<file path="src/rtl/dp_feeder.sv">
// dp_feeder: reads pixel and weight words from two synchronous RAMs and
// packs them into PARALLEL x BUS_WIDTH slot groups for a dot-product unit.
// Every neuron walks the full pixel vector in groups of G = PARALLEL*BUS_WIDTH.
// Slots past PIXEL_N are padded with zeros and issue no RAM read.
//
// Ports:
//   clk, GlobalReset_n      : clock; asynchronous active-low reset
//   start / busy / done     : run control; done is a single-cycle pulse
//   pix_rd_en/pix_addr      : pixel RAM read port (data returns one cycle later)
//   w_rd_en/w_addr          : weight RAM read port (data returns one cycle later)
//   pix_rdata/w_rdata       : RAM read data
//   Pixels/Weights          : packed slot bus, slot (j,k) at index j*BUS_WIDTH+k
//   bus_valid/bus_ready     : valid/ready handshake for one group
//   bus_last/bus_neuron     : group is the last one of its neuron / neuron index

// One lane of the slot bus: BUS_WIDTH staging slots plus the output register.
module dp_feeder_lane #(
  parameter int LANE        = 0,
  parameter int BUS_WIDTH   = 7,
  parameter int PIXEL_SIZE  = 10,
  parameter int WEIGHT_SIZE = 19,
  parameter int SL_W        = 5
) (
  input  logic                               clk,
  input  logic                               rst_n,
  input  logic                               cap_en,
  input  logic [SL_W-1:0]                    cap_slot,
  input  logic                               cap_pad,
  input  logic [PIXEL_SIZE-1:0]              pix_rdata,
  input  logic [WEIGHT_SIZE-1:0]             w_rdata,
  input  logic                               xfer,
  output logic [BUS_WIDTH*PIXEL_SIZE-1:0]    pix_out,
  output logic [BUS_WIDTH*WEIGHT_SIZE-1:0]   w_out
);
  logic [BUS_WIDTH-1:0][PIXEL_SIZE-1:0]  pix_stg, pix_q;
  logic [BUS_WIDTH-1:0][WEIGHT_SIZE-1:0] w_stg, w_q;

  always_ff @(posedge clk or negedge rst_n) begin
    if (!rst_n) begin
      pix_stg <= '0;
      w_stg   <= '0;
      pix_q   <= '0;
      w_q     <= '0;
    end else begin
      for (int k = 0; k < BUS_WIDTH; k++) begin
        // Global slot index of (LANE, k); padded slots load zero.
        if (cap_en && cap_slot == SL_W'(LANE*BUS_WIDTH + k)) begin
          pix_stg[k] <= cap_pad ? '0 : pix_rdata;
          w_stg[k]   <= cap_pad ? '0 : w_rdata;
        end
      end
      if (xfer) begin
        pix_q <= pix_stg;
        w_q   <= w_stg;
      end
    end
  end

  assign pix_out = pix_q;
  assign w_out   = w_q;
endmodule

module dp_feeder #(
  parameter int NEURONS     = 10,
  parameter int PIXEL_N     = 785,
  parameter int PIXEL_SIZE  = 10,
  parameter int WEIGHT_SIZE = 19,
  parameter int PARALLEL    = 4,
  parameter int BUS_WIDTH   = 7,
  parameter int PA_W        = 10,
  parameter int WA_W        = 13
) (
  input  logic                                    clk,
  input  logic                                    GlobalReset_n,
  input  logic                                    start,
  output logic                                    busy,
  output logic                                    done,
  output logic                                    pix_rd_en,
  output logic [PA_W-1:0]                         pix_addr,
  input  logic [PIXEL_SIZE-1:0]                   pix_rdata,
  output logic                                    w_rd_en,
  output logic [WA_W-1:0]                         w_addr,
  input  logic [WEIGHT_SIZE-1:0]                  w_rdata,
  output logic [BUS_WIDTH*PARALLEL*PIXEL_SIZE-1:0]  Pixels,
  output logic [BUS_WIDTH*PARALLEL*WEIGHT_SIZE-1:0] Weights,
  output logic                                    bus_valid,
  input  logic                                    bus_ready,
  output logic                                    bus_last,
  output logic [3:0]                              bus_neuron
);
  localparam int G    = PARALLEL*BUS_WIDTH;
  localparam int NG   = (PIXEL_N + G - 1) / G;
  localparam int SL_W = $clog2(G + 1);
  localparam int GR_W = $clog2(NG + 1);
  // Index counter must cover both the padded range and the address width.
  localparam int IX_W = ($clog2(NG*G + 1) > PA_W) ? $clog2(NG*G + 1) : PA_W;

  typedef enum logic [1:0] {IDLE, FETCH, WAIT, DONE} state_t;

  // One-deep read pipeline: the slot issued last cycle and whether it was padded.
  typedef struct packed {
    logic            vld;
    logic            pad;
    logic            last;
    logic [SL_W-1:0] slot;
  } cap_t;

  state_t          state, state_nx;
  cap_t            cap;
  logic [SL_W-1:0] slot;
  logic [GR_W-1:0] grp;
  logic [3:0]      neu;
  logic [IX_W-1:0] pix_idx;
  logic [WA_W-1:0] w_base;
  logic            stg_full, xfer, pad, issue;
  logic            grp_end, last_grp, final_grp, final_acc;

  assign pad       = pix_idx >= IX_W'(PIXEL_N);
  assign grp_end   = slot == SL_W'(G - 1);
  assign last_grp  = grp == GR_W'(NG - 1);
  assign final_grp = last_grp && (neu == 4'(NEURONS - 1));
  assign xfer      = stg_full && (!bus_valid || bus_ready);
  // Only the very last group of the run carries last with the top neuron index.
  assign final_acc = bus_valid && bus_ready && bus_last && (bus_neuron == 4'(NEURONS - 1));

  always_comb begin
    state_nx = state;
    issue    = 1'b0;
    busy     = 1'b0;
    done     = 1'b0;
    unique case (state)
      IDLE:  if (start) state_nx = FETCH;
      FETCH: begin
        issue = 1'b1;
        busy  = 1'b1;
        if (grp_end) state_nx = WAIT;
      end
      WAIT: begin
        busy = 1'b1;
        if (xfer && !final_grp) state_nx = FETCH;
        else if (final_acc)     state_nx = DONE;
      end
      DONE: begin
        busy     = 1'b1;
        done     = 1'b1;
        state_nx = IDLE;
      end
      default: state_nx = IDLE;
    endcase
  end

  assign pix_rd_en = issue && !pad;
  assign w_rd_en   = issue && !pad;
  assign pix_addr  = PA_W'(pix_idx);
  assign w_addr    = w_base + WA_W'(pix_idx);

  always_ff @(posedge clk or negedge GlobalReset_n) begin
    if (!GlobalReset_n) begin
      state      <= IDLE;
      cap        <= '0;
      slot       <= '0;
      grp        <= '0;
      neu        <= '0;
      pix_idx    <= '0;
      w_base     <= '0;
      stg_full   <= 1'b0;
      bus_valid  <= 1'b0;
      bus_last   <= 1'b0;
      bus_neuron <= '0;
    end else begin
      state    <= state_nx;
      cap.vld  <= issue;
      cap.pad  <= pad;
      cap.last <= grp_end;
      cap.slot <= slot;

      unique case (state)
        IDLE: begin
          slot    <= '0;
          grp     <= '0;
          neu     <= '0;
          pix_idx <= '0;
          w_base  <= '0;
        end
        FETCH: if (!grp_end) begin
          slot    <= slot + 1'b1;
          pix_idx <= pix_idx + 1'b1;
        end
        WAIT: if (xfer && !final_grp) begin
          slot <= '0;
          if (last_grp) begin
            grp     <= '0;
            neu     <= neu + 4'd1;
            pix_idx <= '0;
            w_base  <= w_base + WA_W'(PIXEL_N);
          end else begin
            grp     <= grp + 1'b1;
            pix_idx <= pix_idx + 1'b1;
          end
        end
        default: ;
      endcase

      // Staging is complete once the final slot's data lands.
      if (cap.vld && cap.last) stg_full <= 1'b1;
      else if (xfer)           stg_full <= 1'b0;

      if (xfer) begin
        bus_valid  <= 1'b1;
        bus_last   <= last_grp;
        bus_neuron <= neu;
      end else if (bus_ready) begin
        bus_valid  <= 1'b0;
      end
    end
  end

  for (genvar j = 0; j < PARALLEL; j++) begin : g_lane
    dp_feeder_lane #(
      .LANE(j), .BUS_WIDTH(BUS_WIDTH), .PIXEL_SIZE(PIXEL_SIZE),
      .WEIGHT_SIZE(WEIGHT_SIZE), .SL_W(SL_W)
    ) u_lane (
      .clk      (clk),
      .rst_n    (GlobalReset_n),
      .cap_en   (cap.vld),
      .cap_slot (cap.slot),
      .cap_pad  (cap.pad),
      .pix_rdata(pix_rdata),
      .w_rdata  (w_rdata),
      .xfer     (xfer),
      .pix_out  (Pixels[j*BUS_WIDTH*PIXEL_SIZE +: BUS_WIDTH*PIXEL_SIZE]),
      .w_out    (Weights[j*BUS_WIDTH*WEIGHT_SIZE +: BUS_WIDTH*WEIGHT_SIZE])
    );
  end
endmodule

</file>
<file path="config.mk">
export PLATFORM = ihp-sg13g2
export DESIGN_NAME = dp_feeder
export DESIGN_NICKNAME = d
export VERILOG_FILES = /design/src/rtl/dp_feeder.sv
export SDC_FILE = /design/constraint.sdc
export NUM_CORES = 2
export LEC_CHECK = 0
export BUFFER_PORTS_ARGS = -buffer_cell sg13g2_buf_4
export CAP_MARGIN = 20
export CORE_ASPECT_RATIO = 2
export CORE_MARGIN = 17
export CORE_UTILIZATION = 35
export DETAILED_ROUTE_END_ITERATION = 7
export SLEW_MARGIN = 20
export SYNTH_ARGS = -nofsm -noshare
export SYNTH_HDL_FRONTEND = slang
export SYNTH_SLANG_ARGS = --single-unit
export TNS_END_PERCENT = 50
</file>
<file path="constraint.sdc">
create_clock -name clk -period 3 [get_ports clk]
set_clock_uncertainty 0.1 [all_clocks]
set_input_delay 0.45 -clock clk [delete_from_list [all_inputs] [get_ports clk]]
set_output_delay 0.45 -clock clk [all_outputs]
set_load 0.02 [all_outputs]
</file>
==> results by stage <==
Run status:
- The flow ran to the end, but the final reports show violations.
- The checks that failed: fanout limit.

Critical path:
- The reg2reg setup slack is 860 ps.
- The arrival time of the worst setup path is 1910 ps.
- The peak fanout along the critical path is 8.
- The worst register-to-register path begins at cap[6].
- The critical path is of the reg2out type.
- The logic depth of the worst register-to-register path is 5.
- The worst setup path is launched from a register.
- The data required time at the worst endpoint is 2450 ps.
- STA classifies the critical path endpoint as a primary output.
- The endpoint of the worst-slack reg-to-reg timing path is g_lane[1].u_lane.w_stg[74].

Global route:
- Entering global routing, the biggest net connects 9 pins.
- The global routing usage summed across all routing layers is 0.103.
- The number of antenna violations at the first check in global routing is 13.
- The number of global-route vias before repair is 43700.
- The wire length of the first global-routing pass is 426000 um.
- The aggregate global routing overflow is 0.

Final layout:
- The final-layout fill cell count is 18600.
- In the final layout, the share of cells above drive strength 1 is 0.197.
- The final layout contains 6520 nets.
- The final design area excluding fillers is 0.145 mm2.
- For this run, the share of the core covered by cells in the final layout is 0.435.
- The final instance count without filler cells is 6510.
- From synthesis to final layout, the design area changed by 23.5%.

Floorplanning:
- The tap cell count is 0.
- The floorplan core area is 0.334 mm2.
- After floorplanning, the core was divided into 216 placement rows.
- The die is 854 um tall.
- Pin placement for this block handled 878 I/O pins.
- For this configuration, the core starts out at a cell density of 0.352.
- The area of the die is 0.379 mm2.
- The horizontal die dimension is 444 um.

Yosys:
- The number of different library cells used by synthesis comes to 36.
- By area the synthesized netlist is led by sg13g2_dfrbpq_1 (70%), sg13g2_mux2_1 (13%), sg13g2_o21ai_1 (6.6%).
- For this run, the number of Yosys warnings is 1.
- The share of synthesized area in the top cell type comes to 0.698.
- The cell count after synthesis came out at 4914.
- The sequential area share after synthesis is 0.698.
- The cell area that synthesis handed to floorplanning was 0.118 mm2.
- The synthesized design contains 1678 register bits.
- The average cell area after synthesis is 24.0 um2.
- Synthesis produced a netlist with a net count of 4947.
- The biggest area consumer among synthesized cells is sg13g2_dfrbpq_1.

Run:
- Max-cap violations in this run came to 0.

STA:
- The clock period could shrink to 2460 ps.
- The final hold violation count came to 0.
- The count of pins over their slew limit came to 0.
- Setup repair after global routing left no endpoint under its margin.
- In the post-route analysis, the smallest setup slack over all paths is 535 ps.
- In the finished design, the share of the clock period the worst path needs comes to 0.822.
- The number of max-fanout violations in the final report was 1.
- Summed over all failing endpoints, the final setup total negative slack is 0 ps.
- The final hold slack is 180 ps.
- The transition time of the tightest slew-check pin is 925 ps.
- Setup violations remaining at the end of the flow were counted as 0.
- The worst pin sits at a relative slew slack of 0.631.
- The maximum clock rate is 0.406 GHz.

Power and ir drop:
- The leakage power figure is 13100 nW.
- The power density over the cells is 363 mW/mm2.
- The highest ir drop seen on vdd is 10.1 mV.
- The total chip power is 52.8 mW.

Min path:
- The min-delay analysis places its worst path in the category reg2reg.
- The cell count of the worst hold path is 2.
- The startpoint identified for the worst hold timing path is g_lane[2].u_lane.pix_stg[41].
- The path with the worst hold slack has its endpoint at g_lane[2].u_lane.pix_stg[41].

Placement:
- Once placement finished, the instance area stood at 0.133 mm2.
- The port buffer count is 877.
- At the end of routability-driven placement, the weighted congestion stood at 0.619.
- The number of placed instances, taps included, is 6231.
- Before CTS, the worst setup slack after placement is 617 ps.
- The detailed-placement wirelength estimate is 252000 um.

CTS:
- The H-tree was split into 5 levels.
- Clock tree synthesis selected as its root buffer the cell sg13g2_buf_16.
- The CTS clock-pin slew for the worst setup and hold paths is 30 ps.
- The TritonCTS clock tree is done.
- The number of hold buffers added after CTS was 0.
- The maximum buffer depth of the clock tree is 4.
- Clock latency on the worst-skew pair, taken at its later pin, is 410 ps.
- The total clock buffers created by CTS is 251.
- The number of clock sinks seen by CTS is 1678.

Detailed routing:
- The detail-routed net length per standard cell is 48.3 um.
- The wire length after detailed routing is 315000 um.
- The length of the first detailed-routing pass in iterations is 5.
- After detailed routing, the number of vias per cell comes to 6.75.
- After detailed routing, the number of remaining DRC violations is 0.
- The detailed router's first-iteration violation count is 3349.
- In this run the remaining antenna-violating nets after routing total 0.
- The total vias in the final route is 43900.
cell families after synthesis:
kind of cell / after synthesis / synth area share
flip-flops: 1678 / 0.698
AND/OR/NAND/NOR: 1018 / 0.0654
AO/OA/AOI/OAI: 902 / 0.0704
multiplexers: 817 / 0.126
buffers and inverters: 466 / 0.0361
XOR/XNOR: 33 / 0.00407
area by class of cell:
class,count,area (um2),area share
Sequential cell,1678,82200,0.565
Multi-Input combinational cell,2770,31300,0.215
Timing Repair Buffer,1761,19700,0.135
Clock buffer,265,12000,0.0827
Inverter,25,140,0.000961
Antenna cell,10,54.4,0.000374
Clock inverter,1,7.26,0.0000499
layout by cell type (no fill, tap or decap):
| master | Yosys | final |
|---|---|---|
| sg13g2_nor4_2 | 1 | 1 |
| sg13g2_a21o_1 | 16 | 16 |
| sg13g2_and4_1 | 4 | 4 |
| sg13g2_a21oi_1 | 19 | 19 |
| sg13g2_o21ai_1 | 853 | 853 |
| sg13g2_and2_1 | 8 | 8 |
| sg13g2_or3_1 | 3 | 3 |
| sg13g2_nand3_1 | 15 | 15 |
| sg13g2_nand4_1 | 5 | 5 |
| sg13g2_a21o_2 | 1 | 1 |
| sg13g2_buf_8 | 8 | 4 |
| sg13g2_buf_16 | 1 | 266 |
| sg13g2_mux2_1 | 817 | 817 |
| sg13g2_or2_1 | 4 | 4 |
| sg13g2_dfrbpq_1 | 1678 | 1678 |
| sg13g2_xor2_1 | 14 | 14 |
| sg13g2_and3_1 | 4 | 4 |
| sg13g2_inv_1 | 23 | 23 |
| sg13g2_buf_4 | 63 | 913 |
| sg13g2_antennanp | 0 | 10 |
| sg13g2_buf_1 | 215 | 762 |
| sg13g2_nor3_1 | 12 | 12 |
| sg13g2_nor3_2 | 1 | 1 |
| sg13g2_inv_2 | 2 | 3 |
| sg13g2_nor2b_1 | 10 | 10 |
| sg13g2_a221oi_1 | 4 | 4 |
| sg13g2_nand2_1 | 868 | 868 |
| sg13g2_nand2b_1 | 35 | 35 |
| sg13g2_buf_2 | 154 | 81 |
| sg13g2_nand2_2 | 1 | 1 |
| sg13g2_nor2_1 | 35 | 35 |
| sg13g2_a21oi_2 | 2 | 2 |
| sg13g2_nor2_2 | 5 | 5 |
| sg13g2_nor4_1 | 4 | 4 |
| sg13g2_a22oi_1 | 7 | 7 |
| sg13g2_nand3b_1 | 3 | 3 |
| sg13g2_xnor2_1 | 19 | 19 |
critical path, cell delays in order, from the launching register on:
cell,delay (ps)
sg13g2_dfrbpq_1,240
sg13g2_buf_1,170
sg13g2_nor2_2,70
sg13g2_o21ai_1,160
sg13g2_a221oi_1,130
sg13g2_buf_2,130
sg13g2_o21ai_1,200
sg13g2_nor3_2,60
sg13g2_o21ai_1,100
sg13g2_xnor2_1,110
sg13g2_buf_4,120
cell usage after synthesis:
cell	n
sg13g2_a21o_1	16
sg13g2_a21o_2	1
sg13g2_a21oi_1	19
sg13g2_a21oi_2	2
sg13g2_a221oi_1	4
sg13g2_a22oi_1	7
sg13g2_and2_1	8
sg13g2_and3_1	4
sg13g2_and4_1	4
sg13g2_buf_1	215
sg13g2_buf_16	1
sg13g2_buf_2	154
sg13g2_buf_4	63
sg13g2_buf_8	8
sg13g2_dfrbpq_1	1678
sg13g2_inv_1	23
sg13g2_inv_2	2
sg13g2_mux2_1	817
sg13g2_nand2_1	868
sg13g2_nand2_2	1
sg13g2_nand2b_1	35
sg13g2_nand3_1	15
sg13g2_nand3b_1	3
sg13g2_nand4_1	5
sg13g2_nor2_1	35
sg13g2_nor2_2	5
sg13g2_nor2b_1	10
sg13g2_nor3_1	12
sg13g2_nor3_2	1
sg13g2_nor4_1	4
sg13g2_nor4_2	1
sg13g2_o21ai_1	853
sg13g2_or2_1	4
sg13g2_or3_1	3
sg13g2_xnor2_1	19
sg13g2_xor2_1	14
state kept, by name (all words and copies together) (netlist names):
name	cells
state	2
pix_addr	10
grp	5
g_lane.u_lane.pix_out	280
bus_valid	1
neu	4
g_lane.u_lane.w_out	532
g_lane.u_lane.w_stg	532
g_lane.u_lane.pix_stg	280
w_base	13
bus_neuron	4
stg_full	1
bus_last	1
slot	5
cap	8
per-layer routing:
layer   wire [um]  up-vias  GRT usage
Metal5        119        -          0
Metal2     175000    21600      0.270
Metal4      11100       21    0.00505
Metal3     129000     1005      0.150
Metal1          -    21300          -
how the worst max path moves through the flow:
stage,end,startpoint,slack (ps)
global placement,g_lane[2].u_lane.w_stg[45],w_rdata[7],640
finish,w_addr[8],pix_addr[1],540
detailed placement,g_lane[2].u_lane.w_stg[45],w_rdata[7],620
global route,w_addr[8],pix_addr[1],200
floorplan,w_addr[11],pix_addr[2],1100
CTS,w_addr[11],pix_addr[1],180
power by group:
group / internal, mW / switching (mW)
sequential: 30.5 / 0.532
combinational: 0.915 / 1.34
clock: 12.8 / 6.69
what timing repair did:
action | in CTS | in global routing
gates resized for setup | 0 | 0
endpoints found under the setup margin | 0 | 2
setup buffers | 0 | 2
Power figures use the tool's default switching activity.
